<file path="config.mk">
export PLATFORM = asap7
export DESIGN_NAME = sort_data_server
export DESIGN_NICKNAME = d
export VERILOG_FILES = /design/src/rtl/sort_data_server.sv
export SDC_FILE = /design/constraint.sdc
export NUM_CORES = 1
export LEC_CHECK = 0
export BUFFER_PORTS_ARGS = -buffer_cell BUFx4_ASAP7_75t_R
export CORE_MARGIN = 1
export CORE_UTILIZATION = 30
export CORNER = TC
export CTS_BUF_LIST = BUFx2_ASAP7_75t_R BUFx4_ASAP7_75t_R BUFx8_ASAP7_75t_R
export DETAILED_ROUTE_END_ITERATION = 10
export GPL_ROUTABILITY_DRIVEN = 0
export PLACE_DENSITY_LB_ADDON = 0.15
export SYNTH_ARGS = -nofsm -noshare
export SYNTH_HDL_FRONTEND = slang
export SYNTH_SLANG_ARGS = --single-unit
export TNS_END_PERCENT = 30
</file>
<file path="constraint.sdc">
# times in ps, capacitances in fF
create_clock -name CLOCK_50 -period 550 [get_ports CLOCK_50]
set_input_delay 55 -clock CLOCK_50 [delete_from_list [all_inputs] [get_ports CLOCK_50]]
set_output_delay 55 -clock CLOCK_50 [all_outputs]
set_load 5 [all_outputs]
</file>
<file path="src/rtl/sort_data_server.sv">
// Fitness store, population AND/OR, and ping-pong permutation banks serving the radix-sort sequencer.
// Optional build macro SORT_DESCENDING_EN inverts the queried gene bit so the final ranking is descending.
module sort_data_server #(
    parameter int         primaryInputCount = 8,
    parameter int         population        = 24,
    parameter logic [2:0] sort_controller   = 3'b001
) (
    input  logic                         CLOCK_50,
    input  logic                         reset,
    input  logic [2:0]                   state_controller,
    input  logic [3:0]                   state_sortFSM,
    input  logic [7:0]                   sortGeneCount,
    input  logic [7:0]                   sortBitCount,
    input  logic [7:0]                   sortedCounter,
    input  logic                         load_we,
    input  logic [7:0]                   load_index,
    input  logic [primaryInputCount+1:0] load_fitness,
    output logic                         gene,
    output logic [primaryInputCount+1:0] andAll,
    output logic [primaryInputCount+1:0] orAll,
    input  logic [7:0]                   rank_addr,
    output logic [7:0]                   rank_index,
    output logic                         sort_done,
    output logic                         load_err
);
    localparam int         W     = primaryInputCount + 2;
    localparam int         IDX_W = (population > 1) ? $clog2(population) : 1;
    localparam int         BIT_W = $clog2(W);
    localparam logic [7:0] POP8  = 8'(population);
    localparam logic [7:0] W8    = 8'(W);

    localparam logic [3:0] SFSM_INIT    = 4'd0;
    localparam logic [3:0] SFSM_ADVANCE = 4'd5;
    localparam logic [3:0] SFSM_PLACE0  = 4'd6;
    localparam logic [3:0] SFSM_PLACE1  = 4'd7;
    localparam logic [3:0] SFSM_DONE    = 4'd8;

    typedef logic [7:0] idx_t;

    logic [W-1:0] r_fitness [population];
    idx_t         r_bank    [2][population];
    logic         r_bank_sel;
    logic         r_dirty;
    logic         r_sort_done;
    logic         r_load_err;
    logic [W-1:0] r_and_all;
    logic [W-1:0] r_or_all;

    logic             w_sorting;
    logic             w_src_ok;
    logic             w_dst_ok;
    logic             w_gene_ok;
    logic             w_bit;
    logic [IDX_W-1:0] w_src_pos;
    logic [IDX_W-1:0] w_dst_pos;
    idx_t             w_src_gene;
    logic [W-1:0]     w_and;
    logic [W-1:0]     w_or;

    assign w_sorting = (state_controller == sort_controller);

    // Source bank is read combinationally: the sorter samples gene the cycle after moving its pointers.
    always_comb begin
        w_src_ok   = (sortGeneCount < POP8);
        w_dst_ok   = (sortedCounter < POP8);
        w_src_pos  = sortGeneCount[IDX_W-1:0];
        w_dst_pos  = sortedCounter[IDX_W-1:0];
        w_src_gene = w_src_ok ? r_bank[r_bank_sel][w_src_pos] : '0;
        w_gene_ok  = w_src_ok && (sortBitCount < W8) && (w_src_gene < POP8);
        w_bit      = 1'b0;
        if (w_gene_ok) begin
            w_bit = r_fitness[w_src_gene[IDX_W-1:0]][sortBitCount[BIT_W-1:0]];
        end
    end

`ifdef SORT_DESCENDING_EN
    assign gene = w_gene_ok & ~w_bit;
`else
    assign gene = w_gene_ok & w_bit;
`endif

    always_comb begin
        w_and = '1;
        w_or  = '0;
        for (int i = 0; i < population; i++) begin
            w_and = w_and & r_fitness[i];
            w_or  = w_or  | r_fitness[i];
        end
    end

    assign rank_index = (rank_addr < POP8) ? r_bank[r_bank_sel][rank_addr[IDX_W-1:0]] : '0;
    assign andAll     = r_and_all;
    assign orAll      = r_or_all;
    assign sort_done  = r_sort_done;
    assign load_err   = r_load_err;

    always_ff @(posedge CLOCK_50) begin
        if (reset) begin
            // NOTE: fitness and bank arrays are reset explicitly; a reset mid-sort must leave identity ranks and zero fitness.
            for (int i = 0; i < population; i++) begin
                r_fitness[i] <= '0;
                r_bank[0][i] <= idx_t'(i);
                r_bank[1][i] <= idx_t'(i);
            end
            r_bank_sel  <= 1'b0;
            r_dirty     <= 1'b0;
            r_sort_done <= 1'b0;
            r_load_err  <= 1'b0;
            r_and_all   <= '0;
            r_or_all    <= '0;
        end else begin
            r_and_all   <= w_and;
            r_or_all    <= w_or;
            r_sort_done <= w_sorting && (state_sortFSM == SFSM_DONE);
            if (w_sorting) begin
                case (state_sortFSM)
                    SFSM_INIT: begin
                        for (int i = 0; i < population; i++) begin
                            r_bank[0][i] <= idx_t'(i);
                            r_bank[1][i] <= idx_t'(i);
                        end
                        r_bank_sel <= 1'b0;
                        r_dirty    <= 1'b0;
                    end
                    SFSM_PLACE0, SFSM_PLACE1: begin
                        if (w_src_ok && w_dst_ok) begin
                            r_bank[~r_bank_sel][w_dst_pos] <= w_src_gene;
                        end
                        r_dirty <= 1'b1;
                    end
                    SFSM_ADVANCE: begin
                        // A skipped (uniform) bit placed nothing, so the source ordering stays put.
                        if (r_dirty) begin
                            r_bank_sel <= ~r_bank_sel;
                        end
                        r_dirty <= 1'b0;
                    end
                    default: ;
                endcase
            end else if (load_we) begin
                if (load_index < POP8) begin
                    r_fitness[load_index[IDX_W-1:0]] <= load_fitness;
                end else begin
                    r_load_err <= 1'b1;
                end
            end
        end
    end

endmodule

</file>
==> Word-level counts from Yosys, hierarchy flattened <==
Memory sizes are Yosys's and may differ from the RTL's. A register that Yosys moved wholly into a read port is not among the register bits.
Index checks and enable logic that the tools add are counted.
Widths: inputs -> output; s select.
{ "op_classes": {"eq_ne": 6, "n_mux": 88, "n_bitwise": 101, "order_cmp": 11, "n_reduce_logical": 15} }
{ "op_table": {"columns": ["operator", "count"], "rows": [
  ["$mux 192", 3],
  ["$mux 8", 55],
  ["$and 10x10->10", 23],
  ["$or 10x10->10", 23],
  ["$reduce_or 192->1", 1],
  ["$bmux 8 s5", 2],
  ["$or 1x1->1", 48],
  ["$demux 8 s5", 1],
  ["$lt 8x5->1 const B", 5],
  ["$mux 1", 22],
  ["$ge 6x6->1 const B", 3],
  ["$not 5->6", 3],
  ["$eq 4x3->1 const B", 3],
  ["$mux 10", 1],
  ["$reduce_or 10->1", 1],
  ["$lt 8x4->1 const B", 1],
  ["$lt 6x1->1 const B", 1],
  ["$reduce_and 3->1", 2],
  ["$logic_and 1x1->1", 5],
  ["$lt 4x5->1 const B", 1],
  ["$mux 5", 1],
  ["$bmux 1 s4", 1],
  ["$eq 4x4->1 const B", 1],
  ["$logic_not 4->1", 1],
  ["other kinds (8)", 13]
]} }
{ "word_totals": {"out_inout_bits": 31, "mem_bits_rw": 624, "n_memories": 2, "reg_bits": 24, "word_cells": 229, "in_bits": 60} }
{ "memory_table": {"columns": ["memory", "depth", "word_bits", "read_ports", "rd_ports_with_merged_regs", "write_ports", "line_no", "rtl"], "rows": [
  ["r_bank", 2, 192, 1, 1, 2, "41", "idx_t r_bank [2][population];"],
  ["r_fitness", 24, 10, 25, 0, 24, "40", "logic [W-1:0] r_fitness [population];"]
]} }

==> Logic depth before layout (Yosys ltp) <==
Gate-level depths: netlist (run 1).
An unclocked memory read counts as a cell.
{ "depth": {"depth_word": 24, "ltp_mapped": 19, "depth_no_buf": 13} }

==> Least setup slack after synthesis (run 1) <==
No wires, ideal clock.
{ "synth_path": {"path_type": "register -> output", "from": "register with a tool-made name", "to": "output port gene", "arrival_ps": 540.0, "path_stages_with_launch": 18, "t_required_ps": 495.0, "path_buffers": 5, "slack_ps": -45.0, "cell_sequence": "DFFHQNx1 > BUFx6f > BUFx12f > BUFx12f > BUFx4f > BUFx3 > NAND2x1 > AO32x1 > OR3x1 > AND5x1 > OR3x2 > NOR2x1 > OA211x2 > OR4x1 > OR4x1 > OA211x2 > OA211x2 > AOI211x1"} }
{ "synth_lines": {"columns": ["item", "line_no", "rtl"], "rows": [
  ["end, declared", "18", "output logic gene,"]
]} }

==> flow_summary.ini, run 1 <==
[power_and_ir_drop]
pwr-share-seq_pct = 47.2
pwr-share-comb_pct = 9.0
power_density_nw_per_um2 = 5176
p_switching_mw = 0.7199
p_clk_share_pct = 43.8
power.internal_mw = 2.256
p_total_mw = 2.977
p_leak_nw = 625.5
ir_worst_vdd_v = 0.001980
sw_frac_of_total_pct = 24.18

[worst_setup_path]
cp_max_fo = 20
rrSetupSlack_ps = -7
cp_data_arrival_time_ps = 736
worstSetupPathType = register to primary output
rr_worst_depth = 14
crit_path_start_kind = register
r2r-end = r_bank[0][75]
cp-end-kind = primary output
crit_required_ps = 495

[logic_synthesis]
synth_comb_area_leader = compound AO/OA/AOI/OAI gates
synthCells = 4335
syn_nets = 4395
synth-xor-area-share_pct = 0
ys_ff_latch = 649
yosys.area_share.simple_pct = 24.83
synth-async-reset-ratio_pct = 0
yosys_warnings = 3
synth_top_area_cell = DFFHQNx1
synthAdderAreaFrac_pct = 0
netlist_area_um2 = 521.2
ys.flop_type = DFFHQNx1
syn_avg_cell_area_um2 = 0.1202
yosys-top-cells-area = DFFHQNx1, AO21x1, AND3x1
synth.distinct_cells = 46
ys_seq_area_share_pct = 36.31
netlist.area_leader.share_pct = 36.31
synth_compound_area_share_pct = 29.59

[timing]
worst_slack_ps = -240.5
worst_pin_slew_ps = 222.6
finalSetupViolCount = 31
finalMaxSlewViolations = 0
period_share_pct = 143.7
hold_violations = 0
min_period_ps = 790.5
setup-tns-final_ps = -531.8
slew_headroom_pct = 30.44
clock.fmax_mhz = 1265
rsz0062_at_grt = yes
fin_skew_ps = 6.942

[run_status]
violations = negative setup slack
status = finished, violations left

[floorplanning]
start_util_pct = 30.11
fp.coreArea_um2 = 1731
die_y_um = 43.68
die_x_um = 43.68
die-area_um2 = 1908
num_rows = 154
ioPinCount = 91

[placed_design]
port_buffers = 90
hpwl_um = 12750

[global_routing]
grt_pass1_wl_um = 24890
grt_pass1_vias = 35680
grtUsageTotal_pct = 10.92
grt_max_degree = 93
overflow = 0

[routing]
drtIter0Drc = 921
wire_per_inst_um = 3.649
wl_m3_um = 8852
vias_per_cell = 8.584
dr_total_vias = 42630
drt-m2-wl_um = 7728
dr_wl_m4_um = 1226
firstDrtPassIters = 4
drtAntennaViolNets = 0
drc = 0
wirelength_um = 18120

[min_path]
holdPathStages = 4
holdCritPathClass = input pin to register
min_from = state_sortFSM[0]
worstHoldEndpoint = r_dirty

[layout]
area_growth_pct = 10.35
final_nets = 4573
drive_gt1_share_pct = 31.62
utilization_pct = 33.22
n_antenna_cell = 0
final_common_cell = DFFHQNx1
final_cell_mix = DFFHQNx1, AO21x1, INVx1, AND3x1, OA21x2

[flow_run]
max-cap-violations = 0

[clock_network]
htreeDepth = 3
clock_sinks = 649
clk_pin_slew_ps = 17
clk_path_buf_depth = 3
root_buffer = BUFx8
numCtsBuffers = 87
insertion_delay_ps = 102
cts_tree = built
-- kinds of logic after synthesis --
kind of cell | count (synthesis)
AO/OA/AOI/OAI | 1440
buffers and inverters | 820
flip-flops | 649
AND/OR/NAND/NOR | 1426
-- how the worst max path moves through the flow --
stage | from | to | slack [ps]
finish | register | gene | -241
CTS | register | gene | -249
detailed placement | register | gene | -149
global route | register | gene | -264
global placement | register | gene | -151
floorplan | register | gene | -39
-- flip-flops by register name, summed over array words and instances, names as in the netlist, named ones only --
register    cells
sort_done       1
load_err        1
r_fitness     240
r_bank_sel      1
orAll          10
r_bank        384
r_dirty         1
andAll         10
-- per-layer routing --
metal  share of wire, %  GRT usage (%)  up-vias
M1                    -              -    15590
M2                   43          27.26    24540
M3                   49          22.23     2259
M4                  6.8          2.082      245
M5                  1.7          1.404        0
M6                    0              0        0
M7                    0              0        -
-- power groups by stage --
stage | logic, mW | registers (mW) | clock network, mW
floorplan | 0.185 | 1.45 | 0
global placement | 0.264 | 1.45 | 0
detailed placement | 0.263 | 1.45 | 0
CTS | 0.267 | 1.41 | 1.31
global route | 0.277 | 1.40 | 1.37
finish | 0.268 | 1.41 | 1.30
-- layout make-up --
type / instances / area (um^2)
fillers: 8163 / 1156
well taps: 386 / 11.26
clock buffers: 138 / 21.49
repair buffers: 452 / 46.98
inverters: 457 / 20.11
clock inverters: 18 / 1.560
flip-flops and latches: 649 / 189.3
multi-input cells: 2866 / 284.5
-- worst max-delay path: stages, from the launching register on --
cell and delay [ps]:
DFFHQNx3 78, BUFx3 29, INVx4 11, BUFx6f 25, AOI21x1 21, AO21x1 29
OR4x1 50, AO32x2 53, BUFx3 31, OA21x2 27, AO21x1 22, AO222x2 38
AO32x1 32, OR4x1 38, OA211x2 36, OA211x2 39, AOI211x1 23, BUFx4f 29
-- timing repair --
item	in CTS	in global routing
resized for setup	30	26
gates cloned	0	2
pin swaps	7	22
setup buffers	5	1
hold endpoints to repair	145	0
hold buffers	16	0
endpoints found under the setup margin	35	103
-- stage by stage --
stage / cells / hold slack, ps / area (um^2) / worst slack (ps)
6_report: 4966 / 13.30 / 575.1 / -240.5
5_1_grt: 4966 / 3.289 / 575.1 / -264.1
4_1_cts: 4963 / 0.6208 / 573.9 / -248.7
3_5_place_dp: 4786 / 62.24 / 548.0 / -148.8
3_3_place_gp: 4786 / 62.30 / 548.0 / -151.2
2_1_floorplan: 4335 / 60.28 / 523.3 / -39.13
-- Yosys cell counts, types with 2 or more instances --
library cell	n
DFFHQNx1	649
AO21x1	487
INVx1	454
AND3x1	377
BUFx2	317
OA21x2	290
OR3x1	272
NAND2x1	250
AND2x2	246
OA211x2	213
OAI21x1	206
AOI21x1	121
NOR2x1	62
OR4x1	58
AND4x1	52
AO221x1	48
OR5x1	41
AND5x1	32
BUFx3	26
OR2x2	26
AO32x1	13
AO222x2	11
BUFx4f	11
AOI211x1	10
AO22x1	8
BUFx6f	7
AO33x2	6
OA22x2	6
OA33x2	6
AO211x2	4
NOR3x1	3
OA221x2	3
OA31x2	3
AND2x4	2
AOI221x1	2
BUFx12f	2
NAND3x2	2
No activity file was read; power rests on OpenSTA's default activity.
==> run 2, diff against run 1 <==
--- a/config.mk
+++ b/config.mk
@@ -7,7 +7,7 @@
 export LEC_CHECK = 0
 export BUFFER_PORTS_ARGS = -buffer_cell BUFx4_ASAP7_75t_R
 export CORE_MARGIN = 1
-export CORE_UTILIZATION = 30
+export CORE_UTILIZATION = 55
 export CORNER = TC
 export CTS_BUF_LIST = BUFx2_ASAP7_75t_R BUFx4_ASAP7_75t_R BUFx8_ASAP7_75t_R
 export DETAILED_ROUTE_END_ITERATION = 10
==> flow_summary.ini, run 2 (synthesis results as in run 1) <==
[worst_setup_path]
crit_path_start_kind = register
cp_data_arrival_time_ps = 722
cp_max_fo = 8
cp-end-kind = primary output
cp_cell_sequence = BUFx6f > BUFx12f > BUFx12f > AND2x2 > AO21x1 > NOR2x1 > OR5x1 > AO32x2 > NOR2x2 > BUFx6f > AND2x4 > BUFx6f > AO222x2 > AO221x1 > OA22x2 > OA33x2 > OA211x2 > AOI211x1 > BUFx5
worstSetupPathType = register to primary output
cp_slowest_cell = DFFHQNx3
crit_required_ps = 495
critical_path.max_stage_delay_ps = 83
cp_common_cell = BUFx6f
rrSetupSlack_ps = 17

[placed_design]
hpwl_um = 10390
port_buffers = 90
pre_cts_ws_ps = -134.3

[layout]
filler_cell_count = 5016
area_growth_pct = 8.997
largest_reg_flops = 384
top_regs = r_bank (384), r_fitness (240)
register_area_um2 = 189.3
final_common_cell = DFFHQNx1
final_cell_mix = DFFHQNx1, AO21x1, INVx1, AND3x1, OA21x2
multi_input_area_um2 = 284.8
largest_register = r_bank
final_nets = 4540
n_antenna_cell = 0
drive_gt1_share_pct = 31.02

[power_and_ir_drop]
ir_worst_vdd_v = 0.001817
p_leak_nw = 623.5
p_total_mw = 2.805
power_density_nw_per_um2 = 4938

[global_routing]
grt_max_degree = 115
grtUsageTotal_pct = 16.32
grt_pass1_vias = 36080
overflow = 0
grt_pass1_wl_um = 21760

[timing]
period_share_pct = 141.3
slew_headroom_pct = 11.61
worst_slack_ps = -227.4
hold_violations = 0
fin_skew_ps = 7.593
rsz0062_at_grt = yes
min_period_ps = 777.4
finalMaxSlewViolations = 0
finalSetupViolCount = 9
worst_pin_slew_ps = 282.8
clock.fmax_mhz = 1286

[routing]
firstDrtPassIters = 5
drtIter0Drc = 1131
drtAntennaViolNets = 0
drc = 0
wirelength_um = 15140
vias_per_cell = 8.813
wire_per_inst_um = 3.146
wl_m3_um = 7561
dr_wl_m4_um = 1950
dr_total_vias = 42420
drt-m2-wl_um = 5189

[floorplanning]
die_y_um = 32.78
fp.coreArea_um2 = 937.5
num_rows = 113
die-area_um2 = 1075
die_x_um = 32.78
ioPinCount = 91
start_util_pct = 55.60

[clock_network]
root_buffer = BUFx8
cts_tree = built
clock_sinks = 649
numCtsBuffers = 79
htreeDepth = 3
insertion_delay_ps = 97
clk_path_buf_depth = 3
clk_pin_slew_ps = 16

[flow_run]
max-cap-violations = 0

[min_path]
holdCritPathClass = input pin to register

[run_status]
violations = negative setup slack
status = finished, violations left
[run 2: stage by stage]
step | hold WS, ps | instance area (um^2) | std cells | utilization (%) | setup TNS, ps
after floorplan | 60.28 | 523.3 | 4335 | - | -39.13
after CTS | 0.9661 | 567.1 | 4812 | 60.50 | -411.9
after detailed placement | 62.60 | 542.1 | 4657 | 57.82 | -134.3
final | 7.825 | 568.1 | 4813 | 60.60 | -351.6
after global routing | 0.7660 | 568.1 | 4813 | 60.60 | -477.9
after global placement | 62.06 | 542.1 | 4657 | 57.82 | -132.0
[run 2: worst paths after layout]
| kind | from | end | depth (start not counted) |
|---|---|---|---|
| setup reg to reg | register | r_bank[0][64] | 12 |
| hold reg to reg | r_bank[0][136] | r_bank[0][136] | 2 |
| hold / removal | reset | load_err | 2 |
| setup / recovery | register | gene | 19 |
[run 2: final cells by class]
type,instances,area share [%]
multi-input cells,2867,50.13
clock buffers,115,3.165
well taps,283,1.453
repair buffers,426,8.128
flip-flops and latches,649,33.32
clock inverters,16,0.2490
inverters,457,3.552
[run 2: worst max-delay path: cells and delay by family (launching register included)]
family / cells / cell delay [ps]
buf+inv: 6 / 150
compound gates: 8 / 264
flops: 1 / 83
simple gates: 5 / 109
[run 2: power breakdown]
group	total [mW]	switching, mW	internal, mW
sequential	1.40	0.00121	1.40
clock	1.14	0.519	0.624
combinational	0.258	0.150	0.108
[run 2: per-layer routing]
| metal | global-route usage [%] | share of wire (%) | up-vias |
|---|---|---|---|
| M1 | - | - | 15510 |
| M2 | 37.66 | 34 | 23140 |
| M3 | 34.15 | 50 | 3426 |
| M4 | 4.176 | 13 | 335 |
| M5 | 3.168 | 2.8 | 2 |
| M6 | 0 | 0 | 2 |
| M7 | 0.07764 | 0.053 | - |
[run 2: repair_timing]
| item | in CTS | in global routing |
|---|---|---|
| gates resized for setup | 70 | 21 |
| setup endpoints to repair | 9 | 16 |
| endpoints found under the hold margin | 4 | 0 |
| setup buffers | 13 | 0 |
| hold buffers | 3 | 0 |
| pin swaps | 21 | 9 |
| gates cloned | 8 | 1 |
